<file path="config.mk">
export PLATFORM = asap7
export DESIGN_NAME = lock_code_file
export DESIGN_NICKNAME = d
export VERILOG_FILES = /design/src/rtl/lock_code_file.sv
export SDC_FILE = /design/constraint.sdc
export NUM_CORES = 1
export LEC_CHECK = 0
export BUFFER_PORTS_ARGS = -buffer_cell BUFx2_ASAP7_75t_R
export CORE_AREA = 1 1 9 10
export CORNER = BC
export DETAILED_ROUTE_END_ITERATION = 10
export DIE_AREA = 0 0 10 11
export PLACE_DENSITY_LB_ADDON = 0.2
export SYNTH_ARGS = -nofsm -noshare
export SYNTH_HDL_FRONTEND = slang
export SYNTH_SLANG_ARGS = --single-unit
</file>
<file path="constraint.sdc">
# times in ps, capacitances in fF
create_clock -name CLK -period 270 [get_ports CLK]
set_input_delay 54 -clock CLK [delete_from_list [all_inputs] [get_ports CLK]]
set_output_delay 54 -clock CLK [all_outputs]
set_load 1 [all_outputs]
</file>
<file path="src/rtl/lock_code_file.sv">
// lock_code_file: NUM_REGS x DATA_W code store with one write port, two
// combinational read ports and a sequential digit-compare engine.
// Optional feature: define LOCK_FILE_LOCKOUT_EN to add the failed-attempt
// counter and lockout; without it lockout is tied low.
module lock_code_file #(
  parameter int DATA_W    = 5,
  parameter int NUM_REGS  = 4,
  parameter int CODE_LEN  = 3,
  parameter int MAX_FAILS = 3,
  localparam int SEL_W    = (NUM_REGS > 1) ? $clog2(NUM_REGS) : 1
) (
  input  logic              CLK,
  input  logic              RST,
  input  logic              WR,
  input  logic [SEL_W-1:0]  regSel,
  input  logic [DATA_W-1:0] regIn,
  input  logic [SEL_W-1:0]  outSel0,
  input  logic [SEL_W-1:0]  outSel1,
  output logic [DATA_W-1:0] opRead0,
  output logic [DATA_W-1:0] opRead1,
  input  logic              cmpStart,
  input  logic              cmpAbort,
  input  logic              digitValid,
  input  logic [DATA_W-1:0] digitIn,
  output logic              busy,
  output logic              done,
  output logic              match,
  output logic              lockout
);

  typedef enum logic [1:0] {
    ST_IDLE    = 2'd0,
    ST_COMPARE = 2'd1,
    ST_DONE    = 2'd2
  } state_t;

  // One wider than the select so that every select value can be compared
  // against NUM_REGS even when NUM_REGS is a power of two.
  localparam logic [SEL_W:0]   NUM_REGS_C = (SEL_W+1)'(NUM_REGS);
  localparam logic [SEL_W-1:0] LAST_IDX_C = SEL_W'(CODE_LEN - 1);

  // True when a select value addresses an existing entry.
  function automatic logic sel_in_range(input logic [SEL_W-1:0] sel);
    sel_in_range = ({1'b0, sel} < NUM_REGS_C);
  endfunction

  logic [DATA_W-1:0] regs_r [NUM_REGS];
  logic [DATA_W-1:0] rd0_s;
  logic [DATA_W-1:0] rd1_s;

  state_t            state_r;
  state_t            state_nxt_s;
  logic [SEL_W-1:0]  idx_r;
  logic [SEL_W-1:0]  idx_nxt_s;
  logic              mism_r;
  logic              mism_nxt_s;
  logic              match_r;
  logic              match_nxt_s;
  logic              busy_r;
  logic              done_r;
  logic              enter_done_s;
  logic              digit_miss_s;
  logic              wr_en_s;
  logic              lockout_s;

  // Writes land only while idle and only for an existing entry.
  always_comb begin
    wr_en_s = 1'b0;
    if (WR && (state_r == ST_IDLE) && sel_in_range(regSel)) begin
      wr_en_s = 1'b1;
    end else begin
      wr_en_s = 1'b0;
    end
  end

  // Code store: cleared by reset, updated by the single write port.
  always_ff @(posedge CLK or posedge RST) begin
    if (RST) begin
      for (int i = 0; i < NUM_REGS; i++) begin
        regs_r[i] <= {DATA_W{1'b0}};
      end
    end else if (wr_en_s) begin
      regs_r[regSel] <= regIn;
    end
  end

  // Read port 0: out-of-range select reads as zero, no write bypass.
  always_comb begin
    rd0_s = {DATA_W{1'b0}};
    if (sel_in_range(outSel0)) begin
      rd0_s = regs_r[outSel0];
    end else begin
      rd0_s = {DATA_W{1'b0}};
    end
  end

  // Read port 1: same behaviour as port 0.
  always_comb begin
    rd1_s = {DATA_W{1'b0}};
    if (sel_in_range(outSel1)) begin
      rd1_s = regs_r[outSel1];
    end else begin
      rd1_s = {DATA_W{1'b0}};
    end
  end

  assign opRead0 = rd0_s;
  assign opRead1 = rd1_s;

  // Accumulated mismatch including the digit presented this cycle.
  always_comb begin
    digit_miss_s = mism_r | (digitIn != regs_r[idx_r]);
  end

  // Compare FSM next-state logic; abort outranks a digit in the same cycle.
  always_comb begin
    state_nxt_s  = state_r;
    idx_nxt_s    = idx_r;
    mism_nxt_s   = mism_r;
    match_nxt_s  = match_r;
    enter_done_s = 1'b0;
    case (state_r)
      ST_IDLE: begin
        if (cmpStart && !lockout_s) begin
          state_nxt_s = ST_COMPARE;
          idx_nxt_s   = {SEL_W{1'b0}};
          mism_nxt_s  = 1'b0;
        end else begin
          state_nxt_s = ST_IDLE;
        end
      end
      ST_COMPARE: begin
        if (cmpAbort) begin
          state_nxt_s = ST_IDLE;
        end else if (digitValid) begin
          mism_nxt_s = digit_miss_s;
          if (idx_r == LAST_IDX_C) begin
            state_nxt_s  = ST_DONE;
            match_nxt_s  = ~digit_miss_s;
            enter_done_s = 1'b1;
          end else begin
            idx_nxt_s = idx_r + SEL_W'(1);
          end
        end else begin
          state_nxt_s = ST_COMPARE;
        end
      end
      ST_DONE: begin
        state_nxt_s = ST_IDLE;
      end
      default: begin
        state_nxt_s = ST_IDLE;
      end
    endcase
  end

  // Compare FSM state and result registers; match is loaded on entry to
  // DONE so it is already valid during the done pulse.
  always_ff @(posedge CLK or posedge RST) begin
    if (RST) begin
      state_r <= ST_IDLE;
      idx_r   <= {SEL_W{1'b0}};
      mism_r  <= 1'b0;
      match_r <= 1'b0;
      busy_r  <= 1'b0;
      done_r  <= 1'b0;
    end else begin
      state_r <= state_nxt_s;
      idx_r   <= idx_nxt_s;
      mism_r  <= mism_nxt_s;
      match_r <= match_nxt_s;
      busy_r  <= (state_nxt_s == ST_COMPARE);
      done_r  <= (state_nxt_s == ST_DONE);
    end
  end

`ifdef LOCK_FILE_LOCKOUT_EN
  localparam int                FAIL_W      = $clog2(MAX_FAILS + 1);
  localparam logic [FAIL_W-1:0] MAX_FAILS_C = FAIL_W'(MAX_FAILS);

  logic [FAIL_W-1:0] fail_cnt_r;
  logic [FAIL_W-1:0] fail_cnt_nxt_s;
  logic              lockout_r;

  // Consecutive-failure count: saturates on misses, clears on a match.
  always_comb begin
    fail_cnt_nxt_s = fail_cnt_r;
    if (enter_done_s) begin
      if (match_nxt_s) begin
        fail_cnt_nxt_s = {FAIL_W{1'b0}};
      end else if (fail_cnt_r != MAX_FAILS_C) begin
        fail_cnt_nxt_s = fail_cnt_r + FAIL_W'(1);
      end else begin
        fail_cnt_nxt_s = fail_cnt_r;
      end
    end else begin
      fail_cnt_nxt_s = fail_cnt_r;
    end
  end

  // Failure counter and registered lockout flag; only reset releases it.
  always_ff @(posedge CLK or posedge RST) begin
    if (RST) begin
      fail_cnt_r <= {FAIL_W{1'b0}};
      lockout_r  <= 1'b0;
    end else begin
      fail_cnt_r <= fail_cnt_nxt_s;
      lockout_r  <= (fail_cnt_nxt_s == MAX_FAILS_C);
    end
  end

  assign lockout_s = lockout_r;
`else
  assign lockout_s = 1'b0;
`endif

  assign busy    = busy_r;
  assign done    = done_r;
  assign match   = match_r;
  assign lockout = lockout_s;

endmodule
</file>
Word level (Yosys, flattened, before mapping)
Cells that the tools add are included.
{"block": "totals", "register_bits": 28, "latch_bits": 0, "ram_bits": 0, "mem_bits_ro": 0, "inputBits": 22, "output_inout_bits": 14, "elab_cells": 66, "mem_count": 0}
{"block": "classes", "addsub": 1, "mul": 0, "n_div": 0, "order_cmp": 5, "eq_ne": 9, "shift": 0, "muxes": 27, "bitwise_logic": 7, "reduce_logical": 7}
{"op": "2-to-1 mux 5 bit", "count": 7}
{"op": "binary-select mux 5 bit (select 2 bit)", "count": 3}
{"op": "bitwise mux 20 bit", "count": 1}
{"op": "2-to-1 mux 2 bit", "count": 7}
{"op": "greater-or-equal comparator 3 bit, second input constant", "count": 4}
{"op": "NOT 2 -> 3 bit", "count": 4}
{"op": "demux 5 bit (select 2 bit)", "count": 1}
{"op": "!= test 2 bit, second input constant", "count": 4}
{"op": "one-hot mux 2 bit (2 select lines)", "count": 2}
{"op": "AND reduction 4 bit", "count": 2}
{"op": "2-to-1 mux 1 bit", "count": 5}
{"op": "!= test 5 bit", "count": 1}
{"op": "AND reduction 5 bit", "count": 1}
{"op": "equality test 2 x 1 -> 1 bit, second input constant", "count": 2}
{"op": "equality test 2 bit, second input constant", "count": 2}
{"op": "less-than comparator 3 x 1 -> 1 bit, second input constant", "count": 1}
{"op": "adder 2 x 1 -> 2 bit, second input constant", "count": 1}
{"op": "logical AND 1 bit", "count": 2}
{"op": "zero test 2 bit", "count": 1}
{"op": "NOT 1 bit", "count": 2}
{"op": "one-hot mux 1 bit (2 select lines)", "count": 1}
{"op": "nonzero test 2 bit", "count": 1}
{"op": "OR 1 bit", "count": 1}

Longest topological paths before layout
Gate-level depths: netlist (run 1).
{"block": "depth", "depth_word": 9, "mapped_depth": 8}

Worst setup path before layout (run 1)
OpenSTA, ideal clock, no wires.
{"block": "synth_timing", "path_type": "reg2reg", "start": "register idx_r[0]", "end": "register match_r (netlist: match)", "setup_time_ps": 14.6, "arrival_ps": 183.6, "path_slack_ps": 71.8, "stages_incl_launch_ff": 9, "path_buffers": 2, "period_less_slack_ps": 198.2, "cell_sequence": "DFFASRHQNx1 > BUFx6f > BUFx12f > NAND2x1 > OA21x2 > OA22x2 > AND5x2 > AND4x1 > AO21x2"}
{"block": "synth_between", "elab_chain_cells": 7, "word_cells_on_any_way": 9, "cone_classes": "eq/ne (2); mux (3); bitwise (3); reduce/logical (1)"}
{"item": "from (decl)", "line_no": "53", "rtl": "logic [SEL_W-1:0] idx_r;"}
{"item": "from (signal assigned)", "line_no": "162", "rtl": "idx_r <= {SEL_W{1'b0}};"}
{"item": "from (signal assigned)", "line_no": "169", "rtl": "idx_r <= idx_nxt_s;"}
{"item": "NOT 2 -> 3 bit (implied by the code)", "line_no": "112", "rtl": "digit_miss_s = mism_r | (digitIn != regs_r[idx_r]);"}
{"item": "binary-select mux 5 bit (select 2 bit)", "line_no": "112"}
{"item": "2-to-1 mux 5 bit (implied by the code) (2 in a row)", "line_no": "112"}
{"item": "!= test 5 bit", "line_no": "112"}
{"item": "OR 1 bit", "line_no": "112"}
{"item": "NOT 1 bit", "line_no": "139", "rtl": "match_nxt_s = ~digit_miss_s;"}
{"item": "to (signal assigned)", "line_no": "171", "rtl": "match_r <= match_nxt_s;"}
{"item": "to (decl)", "line_no": "57", "rtl": "logic match_r;"}
Several ways; a longest one is shown, not always the timed one. The select of a mux whose other input is x is not followed.
A chain may end at the register's enable or synchronous reset.

Worst setup path in the final report (run 1)
{"block": "layout_timing", "start": "register regs_r[7] (netlist name)", "end": "output port opRead1[2]"}
{"block": "layout_between", "elab_chain_cells": 3}
{"item": "from (decl)", "line_no": "47", "rtl": "logic [DATA_W-1:0] regs_r [NUM_REGS];"}
{"item": "from (signal, indexed assignment)", "line_no": "80", "rtl": "regs_r[i] <= {DATA_W{1'b0}};"}
{"item": "from (signal, indexed assignment)", "line_no": "83", "rtl": "regs_r[regSel] <= regIn;"}
{"item": "binary-select mux 5 bit (select 2 bit)", "line_no": "101", "rtl": "rd1_s = regs_r[outSel1];"}
{"item": "2-to-1 mux 5 bit (implied by the code) (2 in a row)", "line_no": "101"}
{"item": "to (decl)", "line_no": "20", "rtl": "output logic [DATA_W-1:0] opRead1,"}
No other way between the ends. The select of a mux whose other input is x is not followed.

==> impl_summary.md, run 1 <==
Floorplan
The area of the die is 110 µm². The initial core utilization is 38.8%. The area inside the core boundary is 70.7 µm². The row count is 33. The floorplan step set the die height to 11 µm. 36 I/O pins were placed.

The die width is 10 µm.

Detailed routing
Once detail routing completed, the nets flagged for antenna violations numbered 0. In the routed layout, each cell is associated on average with a via count of 6.01. Across all layers, the routed design uses 2,043 vias. The number of iterations in the first detailed-routing pass is 4.

After the first detailed-routing iteration, the DRC count stood at 42. For this run, design rule violations remaining after detail routing come to 0. Wire segments on M3 add up to 282 µm in the final route. The total length of routed M4 wires is 50 µm. After detailed routing, the average wire length per cell comes to 1.74 µm.

In the final routing, the length of wire on M2 measures 236 µm. After detailed routing, the total wire length is 591 µm.

Critical path
The kind of critical path is register to primary output. In this run the critical register-to-register path is captured at match. Data arrives at the worst endpoint at 166 ps. STA classifies the critical path startpoint as a register. The data required time at the worst endpoint is 216 ps. The kind of end point of the critical path is a primary output. The worst register-to-register path has a depth of 7.

The worst register-to-register path has a setup slack of 56 ps. The maximum net fanout on the critical path is 4. The startpoint identified for the worst register-to-register timing path is idx_r[0].

Finish
The sequential cells in the finished layout cover a total of 9.86 µm². Cells with a size suffix above 1 make up 32.1% of the layout. Compared with the post-synthesis result, the final layout area differs by 17.1%. The repair_antennas step left the layout with diodes totalling 0. The final core utilization is 45.4%. The area taken by multi-input logic gates is 15.0 µm².

At the end of the flow, the number of nets in the layout was 298. The layout has 434 filler cells.

Place
OpenSTA, run right after detailed placement, puts the worst setup slack at 58.9 ps. The port buffer count is 34. The detailed placement HPWL is 459 µm.

The routability congestion estimate is 0.569.

Global routing
The total grt overflow is 0. The largest net degree at the start of global routing is 27. The global-route wire length before repair is 915 µm.

In the global route stage, overall resource usage came out at 6.64%. The number of global-route vias before repair is 1,918.

Hold path
The endpoint with the worst hold slack is regs_r[14]. The hold path startpoint is regIn[4]. The hold-critical path depth is 3. The worst hold path belongs to the class input pin to register.

Timing
The upper clock frequency limit is 4.55 GHz. Measured against its own limit, the worst slew margin works out to 48.2%. The worst clock skew is 2.99 ps. The minimum setup slack in the final design is 50.3 ps. Setup repair after global routing left no endpoint under its margin. The final-report hold violation count is 0.

Subtracting the final worst setup slack from the clock period gives 220 ps. Summed over all failing endpoints, the final setup total negative slack is 0 ps. The post-route fraction of the period consumed by the critical path is 81.4%. The count of pins over their slew limit is 0.

The final count of negative-setup-slack endpoints is 0. At the pin with the least slew margin, the transition time is 166 ps.

Logic synthesis
Of the synthesized area, sequential elements account for 35.9%. In this run, synthesis produced a sequential element count of 26. Synthesis handed over a netlist of 223 instances. The count of cell types in the netlist is 26. Averaged over all synthesized cells, the footprint is 0.123 µm².

For this run, the number of Yosys warnings is 1. The synthesized area is 27.4 µm².

Clock network
The clock-pin slew on the worst setup and hold paths is 32 ps. The root buffer cell chosen for the clock tree is BUFx2. The cts-stage hold buffer count is 0. The count of clock tree sinks is 26.

The number of buffers on the longest clock path is 2. The total setup buffers inserted after CTS is 0. The CTS tree is built.

The clock insertion delay at the later pin of the skew report is 37 ps. The maximum level of the CTS H-tree is 1. The number of gates resized after CTS was 0. In this run, CTS created clock tree buffers numbering 3.

Pwr
The power density over the cells is 22,300 nW/µm². The worst-case vdd ir drop is 3.24 mV. Overall power consumption after layout is estimated at 0.000716 W. The leakage power figure is 15.2 nW.

Run
Across the run, the number of max-cap violations was 0.

Outcome
The run finished with clean final reports.
layout by cell type, fill, tap and decap left out, drive strengths merged:
cell type / count
AND2: 5
AND3: 2
AND4: 4
AND5: 3
AO21: 42
AOI21: 2
AOI211: 1
AOI22: 1
BUF: 39
DFFASRHQN: 26
INV: 29
NAND2: 32
NOR2: 14
OA21: 24
OA211: 15
OA22: 1
OAI21: 1
OAI22: 1
OR3: 3
TIEHI: 26
TIELO: 1
XNOR2: 2
cells by family (layout without fill, tap and decap cells):
| kind of cell | count (synthesis) | in the layout | share of synthesized area [%] |
|---|---|---|---|
| compound gates | 88 | 88 | 32.3 |
| simple gates | 63 | 63 | 21.3 |
| buf+inv | 42 | 68 | 9.04 |
| flops | 26 | 26 | 35.9 |
| other cells | 2 | 27 | 0.319 |
| xor+xnor | 2 | 2 | 1.17 |
synthesized netlist by cell type (all sizes together):
cell type | instances | area share [%]
OA22 | 1 | 0.53
AO21 | 42 | 13
NAND2 | 32 | 10
AND3 | 2 | 0.64
AOI22 | 1 | 0.53
OA211 | 15 | 6.4
BUF | 13 | 4.4
AOI211 | 1 | 0.64
OR3 | 3 | 0.96
OA21 | 24 | 8.9
AOI21 | 2 | 0.85
TIELO | 1 | 0.16
INV | 29 | 4.6
OAI22 | 1 | 0.53
OAI21 | 1 | 0.43
AND2 | 5 | 1.6
TIEHI | 1 | 0.16
AND5 | 3 | 1.9
AND4 | 4 | 1.5
DFFASRHQN | 26 | 36
XNOR2 | 2 | 1.2
NOR2 | 14 | 4.5
registers in the layout, summed over array words and instances, names as in the netlist:
signal   cells
match        1
state_r      1
done         1
regs_r      20
idx_r        2
mism_r       1
worst max-delay path, stage by stage (launching register included):
cell         delay [ps]
DFFASRHQNx1          61
NAND2x1               8
OA211x2              27
AO21x1               17
BUFx2                14
cell type report:
cell class	count	share of cell area [%]
well taps	66	5.99
tie cells	27	3.68
inverters	29	3.95
flip-flops and latches	26	30.7
clock buffers	3	0.681
multi-input cells	153	46.7
repair buffers	36	8.27
worst max path at each step:
stage	startpoint	endpoint	depth (start not counted)
6_report	regs_r[7]	opRead1[2]	4
5_1_grt	regs_r[7]	opRead1[2]	4
4_1_cts	regs_r[7]	opRead1[2]	4
3_5_place_dp	outSel0[0]	opRead0[0]	5
3_3_place_gp	outSel1[1]	opRead1[4]	5
2_1_floorplan	idx_r[0]	match	8
per-layer routing:
layer / track usage [%] / share of wire (%) / vias up
M4: 1.68 / 8.5 / 24
M5: 2.13 / 3.7 / 0
M3: 13.0 / 48 / 106
M6: 0 / 0 / 0
M2: 15.6 / 40 / 1084
M1: - / - / 829
M7: 0 / 0 / -
power breakdown:
part / internal [W] / switching [W]
registers: 0.000209 / 0.0000521
logic: 0.000219 / 0.000178
clock network: 0.0000153 / 0.0000435
total: 0.000443 / 0.000273
stage by stage:
stage	instance area, µm²	hold slack (ps)	cells
after floorplan	28.5	37.6	248
after global placement	31.9	40.6	337
after detailed placement	31.9	40.6	337
after CTS	32.1	30.1	340
after global routing	32.1	28.9	340
final	32.1	30.5	340
Note: power is estimated with default switching activity, not from simulation.
==> inputs of run 2 (changes only) <==
- clock period: 270 -> 220 ps (I/O delays scaled with it)
==> run 2 against run 1 <==
  * Register-to-register slack worse by 44 ps
  * Global-route usage is 0.41 points higher
  * Largest power group unchanged
  * Non-clock buffer count is 6 higher
  * Final cell count is 2.1% higher
  * Die area stayed put
  * Clock-buffer cell count is 1 higher
  * Sequential share of layout area is 0.71 points lower
  * Design area is 2.4% higher
==> impl_summary.md, run 2 (same netlist as run 1, synthesis figures left out) <==
Place
Routability-driven placement finished with a final weighted congestion of 0.544. The port buffer count is 34. The cell total after placement is 343. The wire-length estimate of the detail-placed layout is 479 µm.

Pwr
The worst-case vdd ir drop is 4.83 mV. The leakage power figure is 16.0 nW. The power density over the cells is 27,700 nW/µm².

Hold path
The tightest min-delay check is of the input pin to async pin type.

Clock network
Gates resized during post-CTS repair numbered 0. Post-CTS timing repair inserted 0 buffers for setup. The clock drives 26 sinks.

Clock tree synthesis selected as its root buffer the cell BUFx2. CTS built an H-tree with a depth of 1. Hold repair after CTS inserted 0 buffers.

After clock tree synthesis, the clock-pin slew on the worst setup and hold paths is 35 ps. At the later pin of the worst-skew pair, clock insertion delay measures 37 ps. The number of buffers on the longest clock path is 2. Clock tree synthesis inserted a total of 3 buffers. The CTS tree is built.

Critical path
The number of buffers and inverters on the critical path is 1. Data arrives at the worst endpoint at 167 ps. The reg2reg setup slack is 13 ps.

The highest-delay cell along the critical path is DFFASRHQNx1. The maximum single-stage delay on the critical path is 62 ps. The worst setup path is captured at a primary output. Traced cell by cell, the critical path runs through NAND2x1 > OA211x2 > AO21x1 > BUFx2. At the worst endpoint, the required time is 176 ps. Grouping stages by cell kind, the critical path spends the most delay in flip-flops. The launching element type of the critical path is a register. Counting buffers and inverters, the worst setup path is 4 cells deep. The worst setup path is of the register to primary output kind.

The maximum net fanout on the critical path is 4. The worst register-to-register path has a depth of 7.

Finish
The number of nets in the layout is 304. From synthesis to final layout, the design area changed by 19.8%. The non-filler instance count after layout is 347. The multi-input combinational cells in the finished layout cover a total of 15.0 µm². Leaving out fill and tap cells, the most frequent cells in the layout are AO21x1 (41), BUFx2 (37), NAND2x1 (32), INVx1 (29). The total of fill cells in the finished design is 413.

The register with the most flip-flops in the layout has 20 of them. Leaving out fill and tap cells, the most frequent cell in the layout is AO21x1. The register containing the most flip-flops in the final layout is regs_r. The footprint of the flip-flops and latches is 9.86 µm².

The repair_antennas step left the layout with diodes totalling 0. The largest registers in the layout are regs_r x20, idx_r x2. The share of final-layout standard cells stronger than drive strength 1 is 33.8%.

Detailed routing
In the final routing, the length of wire on M2 measures 255 µm. The count of antenna-violating nets left after detailed routing is 0. Before antenna repair, the detailed router went through 4 iterations. The wire length on M3 is 297 µm.

The via count of the routed design is 2,132. The number of design rule violations left after detail routing is 0. For this block, the routed nets add up to 618 µm of wire. The number of vias per cell after detailed routing is 6.14. Dividing the detail-routed wire length by the instance count gives 1.78 µm.

The initial DRC count is 100. The routed design uses 42 µm of M4 wire.

Timing
Setup repair after global routing left no endpoint under its margin. Clock skew on the completed layout was measured at 1.91 ps. The count of pins over their slew limit is 0. The final-report hold violation count was 0. In the final timing run, aggregate negative setup slack is 0 ps. Derived from the worst setup path, the maximum achievable clock frequency is 4.73 GHz. Measured against its own limit, the worst slew margin works out to 75.7%. Setup violations remaining at the end of the flow were counted as 0. The slew at the pin with the worst max-slew slack is 77.7 ps. The post-route fraction of the period consumed by the critical path is 96.0%. For the finished layout, the period the worst path requires is 211 ps.

Floorplan
Row generation in the floorplan step produced 33 rows. Measured along the x axis, the die boundary spans 10 µm. Measured along the y axis, the die boundary spans 11 µm. The initial core utilization is 38.8%. The area inside the core boundary is 70.7 µm². The area of the die is 110 µm².

The number of I/O pins is 36.

Global routing
The number of global-route vias before repair is 2,064. The overall global routing resource usage is 7.06%. The largest net degree at the start of global routing is 25. The first global-routing pass estimated 978 µm of wire. The total overflow left after global routing is 0.

Outcome
The flow ran to the end, and the final reports show no timing, DRC or antenna violations.

Run
The number of maximum-capacitance constraint violations is 0.
-- run 2: changes by cell type in the layout (fill, tap and decap cells not counted) --
cell / change
BUFx6f: +1
BUFx3: +5
BUFx8: +1
-- run 2: report_power, final --
part           switching [W]  total [W]  internal (W)
clock network      0.0000576  0.0000969     0.0000393
registers          0.0000650   0.000321      0.000256
logic               0.000217   0.000493      0.000276
total               0.000339   0.000911      0.000572
-- run 2: routing by layer --
metal	part of all wire, %	GRT usage, %	vias to the layer above
M4	6.8	1.60	27
M1	-	-	842
M3	48	14.3	108
M6	0	0	0
M2	41	16.3	1155
M5	3.6	2.06	0
M7	0	0	-
-- run 2: path summary, 6_finish.rpt --
path                       startpoint         end
setup / recovery            regs_r[6]  opRead1[1]
max in group asynchronous         RST   regs_r[1]
min in group CLK             regIn[4]  regs_r[14]
hold reg to reg                mism_r      mism_r
setup reg to reg             idx_r[0]       match
hold / removal                    RST   regs_r[8]
-- run 2: final cells by class --
cell class | count | share of cell area [%]
Inverter | 29 | 3.86
Multi-Input combinational cell | 153 | 45.7
Tie cell | 27 | 3.59
Sequential cell | 26 | 30.0
Clock buffer | 4 | 1.20
Timing Repair Buffer | 42 | 9.85
Tap cell | 66 | 5.86
-- run 2: metrics by stage --
step	total power, W	area, µm²	setup WS [ps]	utilization (%)	hold slack (ps)
after floorplan	0.000752	28.5	21.8	-	37.6
after global placement	0.000818	32.5	17.6	45.9	40.4
after detailed placement	0.000820	32.5	16.9	45.9	41.5
after CTS	0.000913	32.9	9.42	46.5	17.6
after global routing	0.000946	32.9	2.31	46.5	15.3
final	0.000911	32.9	8.78	46.5	16.1
-- run 2: worst register-to-register path, stage by stage (launching register included) --
cell and delay, ps:
DFFASRHQNx1 50, BUFx6f 23, AND2x2 22, AOI21x1 11, OA22x2 20, AND5x2 29, AND4x1 25, AO21x2 18
==> inputs of run 3 (changes only) <==
- CORE_AREA: 1 1 9 10 -> 2 2 10 11
- DIE_AREA: 0 0 10 11 -> 0 0 12 13
==> run 3 against run 2 <==
  * Clock-buffer cell count fell by 1
  * Critical path type unchanged
  * Design area rose by 0.36%
  * Highest routed layer unchanged
  * Combinational power rose by 4.9%
  * Sequential share of layout area fell by 0.11 points
  * Sequential power fell by 2%
  * Via count rose by 1.5%
  * Critical endpoint unchanged
  * Utilization rose by 1.6 points
  * Worst hold slack improved by 4.3 ps
  * Maximum frequency fell by 0.23%
  * Worst setup slack got worse by 0.50 ps
==> impl_summary.md, run 3 (same netlist as run 1, synthesis figures left out) <==
Pwr
Summed over all nets, the switching power comes to 0.000343 W. Net switching is 37.9% of the power. The part of the power in registers is 34.8%.

For this design the static power due to leakage is 16.1 nW. VDD sags by at most 4.47 mV. The part of the total power dissipated in the clock network is 8.2%. The cell-internal power is 0.000563 W. In this run, the combinational gates consume 57.1% of the power.

The power density over the cells is 27,500 nW/µm².

Timing
The upper clock frequency limit is 4.72 GHz. The count of pins over their slew limit came to 0. After layout, the worst path uses 96.2% of the clock period. Setup violations remaining at the end of the flow were counted as 0. The slew at the pin with the worst max-slew slack is 73.9 ps. Setup repair after global routing left no endpoint under its margin. The shortest clock period the worst path allows after layout is 212 ps. For the final database, setup skew stands at 2.39 ps. The tightest hold path in the finished design has a slack of 20.4 ps. For the final routed database, the setup TNS stands at 0 ps. The final-report hold violation count is 0. Measured against its own limit, the worst slew margin works out to 76.9%.

Global routing
For this run, global-route usage on M4 was measured as 1.30%. The global-route track usage on M2 is 11.3%. Entering global routing, the biggest net connects 27 pins. The global routing M3 resource utilization is 9.49%. The first global-routing pass estimated 998 µm of wire. For this run, the total global-route usage over all layers was measured as 4.86%. The number of global-route vias before repair came to 1,978. The total overflow left after global routing is 0. The most used routing layer is M2.

Critical path
The launching element type of the critical path is a register. The critical path goes through BUFx3 > NAND2x1 > OA211x2 > AO21x1 > BUFx2. The worst setup path is captured at a primary output. The kind of critical path is register to primary output. In this design, the stage delay of the slowest critical-path cell is 48 ps.

Along the worst path, the maximum fanout reaches 3. The data required time at the worst endpoint is 176 ps. The highest-delay cell along the critical path is DFFASRHQNx1.

The reg2reg setup slack is 14 ps. The arrival time at the worst endpoint is 168 ps. The number of cells on the worst reg-to-reg path is 7. The endpoint of the lowest-slack register-to-register path is match. In this run the critical register-to-register path is launched from idx_r[0].

Clock network
The number of buffers created by CTS is 3. The clock-pin slew on the worst setup and hold paths is 33 ps. The clock passes through at most 2 buffers.

The cell sitting at the root of the clock tree is a BUFx2. In this run, post-CTS repair resized a total of 0 instances. Clock latency on the worst-skew pair, taken at its later pin, is 37 ps. The count of clock tree sinks is 26. The CTS tree is built.

In this run the number of H-tree levels came out at 1.

Finish
The number of antenna diodes in the final layout is 0. The net count of the finished layout is 308. The register containing the most flip-flops in the final layout is regs_r. Cells fill 48.1% of the core in the end. The register with the most flip-flops in the layout has 20 of them. The leading cell type in the layout, fill and taps excluded is AO21x1. The synthesis-to-layout area growth is 20.3%. The largest registers in the layout are regs_r x20, idx_r x2. The non-filler instance count after layout is 348. The post-route cell area is 33.0 µm². The share of final-layout standard cells stronger than drive strength 1 is 34.5%. The library cells used most frequently in the layout, excluding fill and tap cells, are AO21x1 (41), BUFx2 (37), NAND2x1 (32), INVx1 (29).

Floorplan
The die width is 12 µm. The initial core utilization is 40.0%. The area of the die is 156 µm². The y dimension of the die is 13 µm.

The number of I/O pins is 36. In this run the standard cell core region covers 68.6 µm². After floorplanning, the core was divided into 32 placement rows.

Hold path
The hold path startpoint is regIn[4]. The path with the worst hold slack has its endpoint at regs_r[14]. The hold-critical path depth is 3. The class of the tightest hold or removal check is input pin to register.

Place
The routability congestion estimate is 0.562. Once detailed placement completed, the half-perimeter wirelength came to 503 µm. Including well taps, the total number of placed cells is 343.

The instance area at placement is 32.6 µm². Port buffering added 34 buffers.

Detailed routing
The count of antenna-violating nets left after detailed routing is 0. Using the TritonRoute via totals, the vias-per-cell ratio works out to 6.22. The number of design rule violations left after detail routing is 0. The average routed wire per standard cell is 1.83 µm. For this block, the initial DRC count from the detailed router was 87. The via count of the routed design is 2,163. The total detailed-routing wirelength is 637 µm. The first detailed-routing pass ran for 2 iterations.

Run
The number of maximum-capacitance constraint violations is 0.

Outcome
The run finished with clean final reports.
-- run 3: cell count changes in the layout (fill, tap and decap cells not counted), sizes merged --
| cell | previous run | this run |
|---|---|---|
| BUF | 46 | 49 |
-- run 3: timing repair --
item                                    CTS  global route
setup buffers                             0             2
hold buffers                              0             0
endpoints found under the setup margin    0             2
-- run 3: worst max path at each step --
stage,to,from,slack [ps]
6_report,opRead1[1],regs_r[6],8
3_3_place_gp,match,idx_r[0],20
2_1_floorplan,match,idx_r[0],22
5_1_grt,opRead1[0],regs_r[5],3
3_5_place_dp,match,idx_r[0],19
4_1_cts,opRead1[1],regs_r[6],4
-- run 3: cell type report --
cell class	instances	area, µm²
tie cells	27	1.18
flip-flops and latches	26	9.86
well taps	64	1.87
clock buffers	3	0.219
inverters	29	1.27
fillers	405	35.6
repair buffers	46	3.59
multi-input cells	153	15.0
-- run 3: metal layers --
metal	up-vias	part of all wire [%]	routed length (µm)
M5	0	3.8	24
M7	-	0	0
M1	849	-	-
M4	23	6.6	42
M3	102	46	295
M6	0	0	0
M2	1189	43	274
-- run 3: power by group through the flow --
stage               Sequential [W]  Combinational (W)  Clock (W)
floorplan                 0.000316           0.000436          0
global placement          0.000322           0.000506          0
detailed placement        0.000322           0.000508          0
CTS                       0.000316           0.000510  0.0000743
global route              0.000319           0.000542  0.0000784
finish                    0.000315           0.000517  0.0000740
-- run 3: metrics by stage --
stage	setup WS (ps)	total power, W
3_3_place_gp	20.3	0.000828
5_1_grt	3.15	0.000939
4_1_cts	3.74	0.000900
3_5_place_dp	19.2	0.000831
2_1_floorplan	21.8	0.000752
6_report	8.28	0.000906
-- run 3: worst max-delay path, delay by kind of cell, from the launching register on --
family / cells / cell delay (ps)
AO/OA/AOI/OAI: 2 / 43
buffers and inverters: 2 / 32
flip-flops: 1 / 48
AND/OR/NAND/NOR: 1 / 6
